[src/rtl/nec_ir_tx.sv]
// NEC infrared remote-control transmitter.
// Accepts address/command words over a valid/ready handshake and sends each
// one as a complete NEC frame. A frame is a leader, 32 data bits LSB-first
// and a stop mark, followed by a gap that pads the frame to FRAME_UNITS
// units. Marks are modulated with the carrier on txd.
// Ports:
//   clk, rst_n             - system clock, async active-low reset
//   tx_valid / tx_ready    - request handshake
//   tx_repeat              - sampled at accept, sends a repeat frame
//   tx_addr, tx_cmd        - address (high byte used when EXTENDED=1), command
//   txd                    - modulated IR drive (XOR TXD_INV)
//   tx_active              - unmodulated mark envelope
//   busy                   - ~tx_ready
//   done                   - pulse on the last cycle of the stop mark
module nec_ir_tx #(
    parameter int unsigned CLK_HZ      = 12000000,
    parameter int unsigned CARRIER_HZ  = 38000,
    parameter bit          EXTENDED    = 1'b0,
    parameter int unsigned FRAME_UNITS = 192,
    parameter bit          TXD_INV     = 1'b0
) (
    input  logic        clk,
    input  logic        rst_n,
    input  logic        tx_valid,
    output logic        tx_ready,
    input  logic        tx_repeat,
    input  logic [15:0] tx_addr,
    input  logic [7:0]  tx_cmd,
    output logic        txd,
    output logic        tx_active,
    output logic        busy,
    output logic        done
);

    localparam int unsigned HALF = CLK_HZ / (2 * CARRIER_HZ);
    localparam int unsigned UNIT = 32'(64'(CLK_HZ) * 64'd9 / 64'd16000);
    localparam int unsigned TW   = $clog2(UNIT + 1);
    localparam int unsigned CW   = $clog2(2 * HALF + 1);
    localparam int unsigned FW   = $clog2(FRAME_UNITS + 256);
    localparam int unsigned UW   = 5;

    if (HALF < 1) begin : g_chk_half
        $error("nec_ir_tx: carrier half-period must be at least one clock");
    end
    if (UNIT < 1) begin : g_chk_unit
        $error("nec_ir_tx: NEC unit must be at least one clock");
    end

    typedef enum logic [2:0] {
        S_IDLE, S_LEAD_MARK, S_LEAD_SPACE, S_BIT_MARK, S_BIT_SPACE, S_STOP_MARK, S_GAP
    } state_e;

    state_e          state_q, state_d;
    logic [TW-1:0]   tick_q, tick_d;
    logic [UW-1:0]   unit_q, unit_d;
    logic [FW-1:0]   frame_q, frame_d;
    logic [5:0]      bit_q, bit_d;
    logic [CW-1:0]   carr_q, carr_d;
    logic [31:0]     data_q, data_d;
    logic            rpt_q, rpt_d;
    logic            tx_ready_q, tx_ready_d;
    logic            busy_q, busy_d;
    logic            done_q, done_d;
    logic            tx_active_q, tx_active_d;
    logic            txd_q, txd_d;
    logic            accept;
    logic            unit_end;
    logic            state_end;
    logic            mark_d;
    logic [UW-1:0]   dur;

    assign accept    = tx_valid && tx_ready_q;
    assign tx_ready  = tx_ready_q;
    assign busy      = busy_q;
    assign done      = done_q;
    assign tx_active = tx_active_q;
    assign txd       = txd_q;

    // State and datapath registers; outputs are registered from next-state values.
    always_ff @(posedge clk or negedge rst_n) begin
        if (!rst_n) begin
            state_q     <= S_IDLE;
            tick_q      <= '0;
            unit_q      <= '0;
            frame_q     <= '0;
            bit_q       <= '0;
            carr_q      <= '0;
            data_q      <= '0;
            rpt_q       <= 1'b0;
            tx_ready_q  <= 1'b1;
            busy_q      <= 1'b0;
            done_q      <= 1'b0;
            tx_active_q <= 1'b0;
            txd_q       <= TXD_INV;
        end else begin
            state_q     <= state_d;
            tick_q      <= tick_d;
            unit_q      <= unit_d;
            frame_q     <= frame_d;
            bit_q       <= bit_d;
            carr_q      <= carr_d;
            data_q      <= data_d;
            rpt_q       <= rpt_d;
            tx_ready_q  <= tx_ready_d;
            busy_q      <= busy_d;
            done_q      <= done_d;
            tx_active_q <= tx_active_d;
            txd_q       <= txd_d;
        end
    end

    // Next state, unit timing, bit sequencing and carrier phase.
    always_comb begin
        state_d = state_q;
        tick_d  = tick_q;
        unit_d  = unit_q;
        frame_d = frame_q;
        bit_d   = bit_q;
        data_d  = data_q;
        rpt_d   = rpt_q;
        carr_d  = carr_q;

        unit_end = (tick_q == TW'(UNIT - 1));

        // Length of the current state in units.
        case (state_q)
            S_LEAD_MARK:  dur = UW'(16);
            S_LEAD_SPACE: dur = rpt_q ? UW'(4) : UW'(8);
            S_BIT_SPACE:  dur = data_q[bit_q[4:0]] ? UW'(3) : UW'(1);
            default:      dur = UW'(1);
        endcase
        state_end = unit_end && (unit_q == dur - UW'(1));

        // Frame counter keeps running across states to time the gap.
        if (state_q != S_IDLE) begin
            tick_d = unit_end ? '0 : tick_q + TW'(1);
            if (unit_end) begin
                unit_d  = unit_q + UW'(1);
                frame_d = frame_q + FW'(1);
            end
            if (state_end) begin
                unit_d = '0;
            end
        end

        case (state_q)
            S_IDLE: begin
                if (accept) begin
                    state_d = S_LEAD_MARK;
                    tick_d  = '0;
                    unit_d  = '0;
                    frame_d = '0;
                    bit_d   = '0;
                    rpt_d   = tx_repeat;
                    data_d  = {~tx_cmd, tx_cmd,
                               EXTENDED ? tx_addr[15:8] : ~tx_addr[7:0],
                               tx_addr[7:0]};
                end
            end
            S_LEAD_MARK: begin
                if (state_end) state_d = S_LEAD_SPACE;
            end
            S_LEAD_SPACE: begin
                if (state_end) state_d = rpt_q ? S_STOP_MARK : S_BIT_MARK;
            end
            S_BIT_MARK: begin
                if (state_end) state_d = S_BIT_SPACE;
            end
            S_BIT_SPACE: begin
                if (state_end) begin
                    bit_d   = bit_q + 6'd1;
                    state_d = (bit_q == 6'd31) ? S_STOP_MARK : S_BIT_MARK;
                end
            end
            S_STOP_MARK: begin
                if (state_end) state_d = S_GAP;
            end
            S_GAP: begin
                // Leaves immediately when the frame already filled the period.
                if ((frame_q >= FW'(FRAME_UNITS)) ||
                    (unit_end && (frame_q + FW'(1) >= FW'(FRAME_UNITS)))) begin
                    state_d = S_IDLE;
                end
            end
            default: state_d = S_IDLE;
        endcase

        mark_d = (state_d == S_LEAD_MARK) || (state_d == S_BIT_MARK) ||
                 (state_d == S_STOP_MARK);

        // Carrier phase restarts on every mark entry so each mark starts high.
        if (!mark_d || (state_d != state_q)) begin
            carr_d = '0;
        end else if (carr_q == CW'(2 * HALF - 1)) begin
            carr_d = '0;
        end else begin
            carr_d = carr_q + CW'(1);
        end
    end

    // Output decode from next-state values so registered outputs align with state.
    always_comb begin
        tx_ready_d  = (state_d == S_IDLE);
        busy_d      = ~tx_ready_d;
        tx_active_d = mark_d;
        txd_d       = (mark_d && (carr_d < CW'(HALF))) ^ TXD_INV;
        done_d      = (state_d == S_STOP_MARK) && (tick_d == TW'(UNIT - 1));
    end

endmodule
[config.mk]
export PLATFORM = asap7
export DESIGN_NAME = nec_ir_tx
export DESIGN_NICKNAME = d
export VERILOG_FILES = /design/src/rtl/nec_ir_tx.sv
export SDC_FILE = /design/constraint.sdc
export NUM_CORES = 1
export LEC_CHECK = 0
export ABC_AREA = 0
export BUFFER_PORTS_ARGS = -buffer_cell BUFx2_ASAP7_75t_R
export CAP_MARGIN = 20
export CORE_UTILIZATION = 53
export CORNER = TC
export CTS_CLUSTER_DIAMETER = 20
export CTS_CLUSTER_SIZE = 30
export DETAILED_ROUTE_END_ITERATION = 7
export PLACE_DENSITY = 0.8
export SLEW_MARGIN = 30
export SYNTH_ARGS = -nofsm -noshare
export SYNTH_HDL_FRONTEND = slang
export SYNTH_SLANG_ARGS = --single-unit
export TNS_END_PERCENT = 5
[constraint.sdc]
# times in ps, capacitances in fF
create_clock -name clk -period 730 [get_ports clk]
set_input_delay 73 -clock clk [delete_from_list [all_inputs] [get_ports clk]]
set_output_delay 73 -clock clk [all_outputs]
set_load 5 [all_outputs]
# [After elaboration in Yosys (flattened, before gate mapping)]
# Cells that the tools add are included.
[word_totals] input_bits=28 output_inout_bits=5 wordCells=92 ff_bits=83
[op_classes] n_mux=33 bitwise_logic=3 order_cmp=4 n_addsub=6 n_eq_ne=17 n_reduce_logical=16
[ops] operator="two-way mux 9 bit" n=6
[ops] operator="two-way mux 13 bit" n=4
[ops] operator="two-way mux 3 bit" n=9
[ops] operator="equality test 13 bit (second input constant)" n=2
[ops] operator="two-way mux 5 bit" n=5
[ops] operator="case mux 3 bit (7 select lines)" n=1
[ops] operator="adder 9 x 1 -> 9 bit (second input constant)" n=2
[ops] operator="greater-or-equal comparator 9 x 8 -> 1 bit (second input constant)" n=2
[ops] operator="NOT 8 bit" n=2
[ops] operator="case mux 5 bit (3 select lines)" n=1
[ops] operator="adder 13 x 1 -> 13 bit (second input constant)" n=1
[ops] operator="equality test 3 bit (second input constant)" n=4
[ops] operator="two-way mux 6 bit" n=2
[ops] operator="case mux 6 bit (2 select lines)" n=1
[ops] operator="equality test 3 x 2 -> 1 bit (second input constant)" n=3
[ops] operator="equality test 9 bit (second input constant)" n=1
[ops] operator="less-than comparator 9 x 8 -> 1 bit (second input constant)" n=1
[ops] operator="adder 6 x 1 -> 6 bit (second input constant)" n=1
[ops] operator="equality test 3 x 1 -> 1 bit (second input constant)" n=2
[ops] operator="equality test 6 x 5 -> 1 bit (second input constant)" n=1
[ops] operator="logical NOT 3 bit" n=2
[ops] operator="less-than comparator 5 x 6 -> 1 bit (second input constant)" n=1
[ops] operator="adder 5 x 1 -> 5 bit (second input constant)" n=1
[ops] operator="binary-select mux 1 bit (select 5 bit)" n=1
[ops] operator="15 further kinds" n=23

# [Logic depth before layout (Yosys ltp)]
[depth] word_depth=17 ltp_mapped=12 ltp_nobuf=9

# [Worst setup path before layout]
# No wires, ideal clock.
[synth_path] kind="register to register" start="register tick_q[0]" end="register txd_q, in the netlist txd" required_time_ps=710.4 setup_time_ps=19.6 path_stages_with_launch=12 slack_ps=303.8 t_arrival_ps=406.6 synth_period_minus_slack_ps=426.2 n_path_buf=2 path_cell_list="DFFASRHQNx1 -> OR4x1 -> OR4x1 -> OR3x1 -> AO221x1 -> BUFx6f -> OR4x1 -> OA211x2 -> AND3x1 -> BUFx6f -> NAND2x1 -> OA211x2"
[synth_between] elab_chain_len=13 word_cells_on_any_way=22 classes_between="order compare: 1; eq/ne: 5; mux: 8; reduce/logical: 8"
[synth_lines] element="from (decl)" line_no="54" rtl="logic [TW-1:0] tick_q, tick_d;"
[synth_lines] element="from (signal assigned)" line_no="97" rtl="tick_q <= tick_d;"
[synth_lines] element="equality test 13 bit (*)" line_no="123" rtl="unit_end = (tick_q == TW'(UNIT - 1));"
[synth_lines] element="logical AND 1 bit" line_no="181" rtl="(unit_end && (frame_q + FW'(1) >= FW'(FRAME_UNITS)))) begin"
[synth_lines] element="logical OR 1 bit" line_no="180" rtl="if ((frame_q >= FW'(FRAME_UNITS)) ||"
[synth_lines] element="two-way mux 3 bit" line_no="180"
[synth_lines] element="case mux 3 bit (7 select lines) (*)" line_no="146" rtl="case (state_q)"
[synth_lines] element="equality test 3 x 1 -> 1 bit or equality test 3 x 2 -> 1 bit (tied branches)" line_no="188" rtl="mark_d = (state_d == S_LEAD_MARK) || (state_d == S_BIT_MARK) ||"
[synth_lines] element="logical OR 1 bit (2 in series)" line_no="188"
[synth_lines] element="logical NOT 1 bit" line_no="192" rtl="if (!mark_d || (state_d != state_q)) begin"
[synth_lines] element="logical OR 1 bit" line_no="192"
[synth_lines] element="two-way mux 9 bit" line_no="192"
[synth_lines] element="less-than comparator 9 x 8 -> 1 bit" line_no="206" rtl="txd_d = (mark_d && (carr_d < CW'(HALF))) ^ TXD_INV;"
[synth_lines] element="logical AND 1 bit (*)" line_no="206"
[synth_lines] element="via txd_d" line_no="65" rtl="logic txd_q, txd_d;"
[synth_lines] element="to (signal assigned)" line_no="108" rtl="txd_q <= txd_d;"
[synth_lines] element="to (decl)" line_no="65"
# Mark *: on every way through the listed nets, which the timed path passes. The rest lies on a longest branch.
# A chain may end at the register's enable or synchronous reset.

# [Worst setup path after layout]
[layout_path] start="register bit_q[0]" end="register bit_q[2]"
[layout_between] elab_chain_len=9 word_cells_on_any_way=12 classes_between="add/sub: 2; eq/ne: 2; mux: 6; reduce/logical: 2"
[layout_lines] element="from (decl)" line_no="57" rtl="logic [5:0] bit_q, bit_d;"
[layout_lines] element="from (signal assigned)" line_no="100" rtl="bit_q <= bit_d;"
[layout_lines] element="binary-select mux 1 bit (select 5 bit)" line_no="129" rtl="S_BIT_SPACE: dur = data_q[bit_q[4:0]] ? UW'(3) : UW'(1);"
[layout_lines] element="two-way mux 1 bit (not written as such)" line_no="129"
[layout_lines] element="two-way mux 2 bit" line_no="129"
[layout_lines] element="case mux 5 bit (3 select lines)" line_no="126" rtl="case (state_q)"
[layout_lines] element="subtractor 5 x 1 -> 5 bit" line_no="132" rtl="state_end = unit_end && (unit_q == dur - UW'(1));"
[layout_lines] element="equality test 5 bit" line_no="132"
[layout_lines] element="logical AND 1 bit" line_no="132"
[layout_lines] element="!= test 2 bit (no line)"
[layout_lines] element="AND reduction 3 bit (no line)"
# Several ways; a longest one is shown, not always the timed one. The select of a mux whose other input is x is not followed.

==> flow_summary.yaml <==
outcome:
  status: "complete, no violations"
clock_tree:
  ctsHoldBuffers: 0
  cts_resized: 0
  clk_pin_slew_ps: 24
  cts_tree: "done"
  cts_htree_levels: 3
  cts_setup_buffers: 0
  clock_sinks: 82
  cts_buffers: 9
  clockBufferDepth: 2
  cts_root_buf: "BUFx4"
  clk_latency_ps: 64
timing:
  max_freq_mhz: 2090
  setup_viol: 0
  max_slew.worst_pin.slew_ps: 192
  min_period_ps: 479
  final_max_slew_viol_count: 0
  rsz0062_at_grt: "no"
  layout_setup_ws_ps: 251
  finalCritPeriodShare_pct: 65.7
  hold_viol: 0
  worst_clock_skew_ps: 4.00
  timing.setup.tns_ps: 0
  slew_headroom_pct: 40.1
synth:
  synth.most_common_cell: "DFFASRHQNx1"
  synth-simple-area-share_pct: 26.1
  seq_area_frac_synth_pct: 45.5
  yosys.area.top_type: "DFFASRHQNx1"
  synth_area_um2: 68.3
  synth_xor_area_share_pct: 2.35
  ys_top_cells_by_count: "DFFASRHQNx1 (82), INVx1 (62), AO21x1 (43), NAND2x1 (36), OR3x1 (29)"
  synthAdderAreaFrac_pct: 0
  post_synth.cell_area_avg_um2: 0.139
  yosysTopAreaCellShare_pct: 45.5
  synth-compound-area-share_pct: 18.6
  synth_comb_area_leader: "simple AND/OR/NAND/NOR gates"
  ys_types: 35
  yosysWarnings: 1
  synthTopCellsByArea: "DFFASRHQNx1 (46%), AO21x1 (5.5%), NAND2x1 (4.6%), INVx1 (4.0%), AOI21x1 (3.8%)"
  synth_ff_type: "DFFASRHQNx1"
  synthArstFlopShare_pct: 100
  ys_ff_latch: 82
  synth_cells: 493
route:
  wl_um: 1150
  drcViolationCount: 0
  ant_nets: 0
  wl_per_cell_um: 1.71
  dr.pass1.iters: 4
  vias_per_cell: 6.92
  drt_iter0_markers: 136
  vias: 4661
floorplan:
  start_util_pct: 54.7
  pin_count: 33
  die_x_um: 13.4
  fp.dieH_um: 13.4
  die_area_um2: 178
  coreArea_um2: 125
  rows: 41
placement:
  gp_congestion: 0.561
  pre_cts_ws_ps: 255
  dpl.hpwl_um: 840
  port_buffers: 24
setup_path:
  worstPathRequired_ps: 775
  path_class: "reg2reg"
  rrSetupSlack_ps: 251
  endpoint_kind: "flop"
  start_kind: "flop"
  endpoint: "bit_q[2]"
  arrival_ps: 524
  r2r_end: "bit_q[2]"
  cp_max_fo: 12
  rr_worst_depth: 11
  r2r_start: "bit_q[0]"
  startpoint: "bit_q[0]"
final_layout:
  seq_area_um2: 31.1
  drive_above_1_share_pct: 21.6
  n_fill_cell: 637
  final_core_util_pct: 60.9
  area_growth_pct: 11.3
  diodes: 0
  nNetsFinal: 615
  multi_input_area_um2: 32.1
job:
  max_cap_violations: 0
global_route:
  grt_usage_pct: 8.36
  grt_pass1_vias: 4342
  grt_max_degree: 43
  grt_first_pass_wirelength_um: 1960
  grt-ovfl-total: 0
pwr:
  ir_drop_mv: 1.53
  powerDensity_mw_per_mm2: 2350
  power_leakage_nw: 62.2
hold_path:
  hp-class: "in2reg"
## registers in the layout (all words and copies together), names as in the netlist, 3 cells and up
| name | flops |
|---|---|
| frame_q | 9 |
| data_q | 32 |
| tick_q | 13 |
| carr_q | 9 |
| state_q | 3 |
| unit_q | 5 |
| bit_q | 6 |
## layout make-up
type / count / share of cell area, %
well taps: 82 / 3.14
repair buffers: 29 / 3.03
flip-flops and latches: 82 / 40.9
multi-input cells: 320 / 42.3
tie cells: 82 / 4.72
clock inverters: 1 / 0.0959
clock buffers: 15 / 2.22
inverters: 63 / 3.64
## per-layer routing
metal / up-vias / track usage [%] / routed length (um)
M4: 30 / 2.13 / 102
M3: 267 / 16.6 / 594
M5: 0 / 3.08 / 32
M6: 0 / 0 / 0
M7: - / 0 / 0
M1: 1795 / - / -
M2: 2569 / 19.3 / 422
## cell families (layout without fill, tap and decap cells)
family | count (synthesis) | count (layout)
and+or+nand+nor | 193 | 193
AOI/OAI and AO/OA | 117 | 117
other | 1 | 82
xor gates and xnor gates | 10 | 10
buffers and inverters | 90 | 108
DFF | 82 | 82
## worst max-delay path: stages, from the launching register on
cell	delay, ps
DFFASRHQNx1	101
BUFx6f	40
BUFx6f	25
NAND2x1	9
OA211x2	35
OR4x1	38
AND5x1	30
AOI211x1	24
XNOR2x2	47
OA31x2	39
OR5x1	53
NAND2x1	14
## per-stage QoR
step / total power [mW] / instance area, um^2 / cells / hold WS (ps)
floorplan: 0.0923 / 71.8 / 574 / 46.3
global placement: 0.0967 / 74.0 / 656 / 57.7
detailed placement: 0.0967 / 74.3 / 658 / 58.2
CTS: 0.180 / 76.0 / 674 / 28.3
global route: 0.185 / 76.0 / 674 / 25.0
finish: 0.179 / 76.0 / 674 / 30.7
## worst min path at each step
stage	end	slack, ps	start	depth (start not counted)
5_1_grt	data_q[0]	25	tx_addr[0]	2
4_1_cts	data_q[0]	28	tx_addr[0]	2
6_report	data_q[0]	31	tx_addr[0]	2
2_1_floorplan	tx_ready	46	rst_n	0
3_3_place_gp	data_q[15]	58	data_q[15]	1
3_5_place_dp	data_q[15]	58	data_q[15]	1
## where the power goes
part	switching [mW]	internal, mW	leakage [nW]
registers	0.0000786	0.0862	13.5
logic	0.00610	0.00159	46.6
clock network	0.0430	0.0415	2.14
## layout by cell type, fill, tap and decap left out, drive strengths merged
cell type,instances
OA33,1
OA21,12
NAND2,37
AO32,5
OR3,29
TIEHI,82
AND2,24
OA31,2
DFFASRHQN,82
NAND3,2
AND5,3
AO21,43
OR2,13
OR5,4
AO221,2
XNOR2,6
XOR2,4
AND3,27
AOI21,22
NOR3,1
AOI211,2
NOR2,23
OR4,19
AOI221,1
BUF,44
OAI21,9
AND4,11
OA211,18
INV,64
No activity file was read; power rests on OpenSTA's default activity.
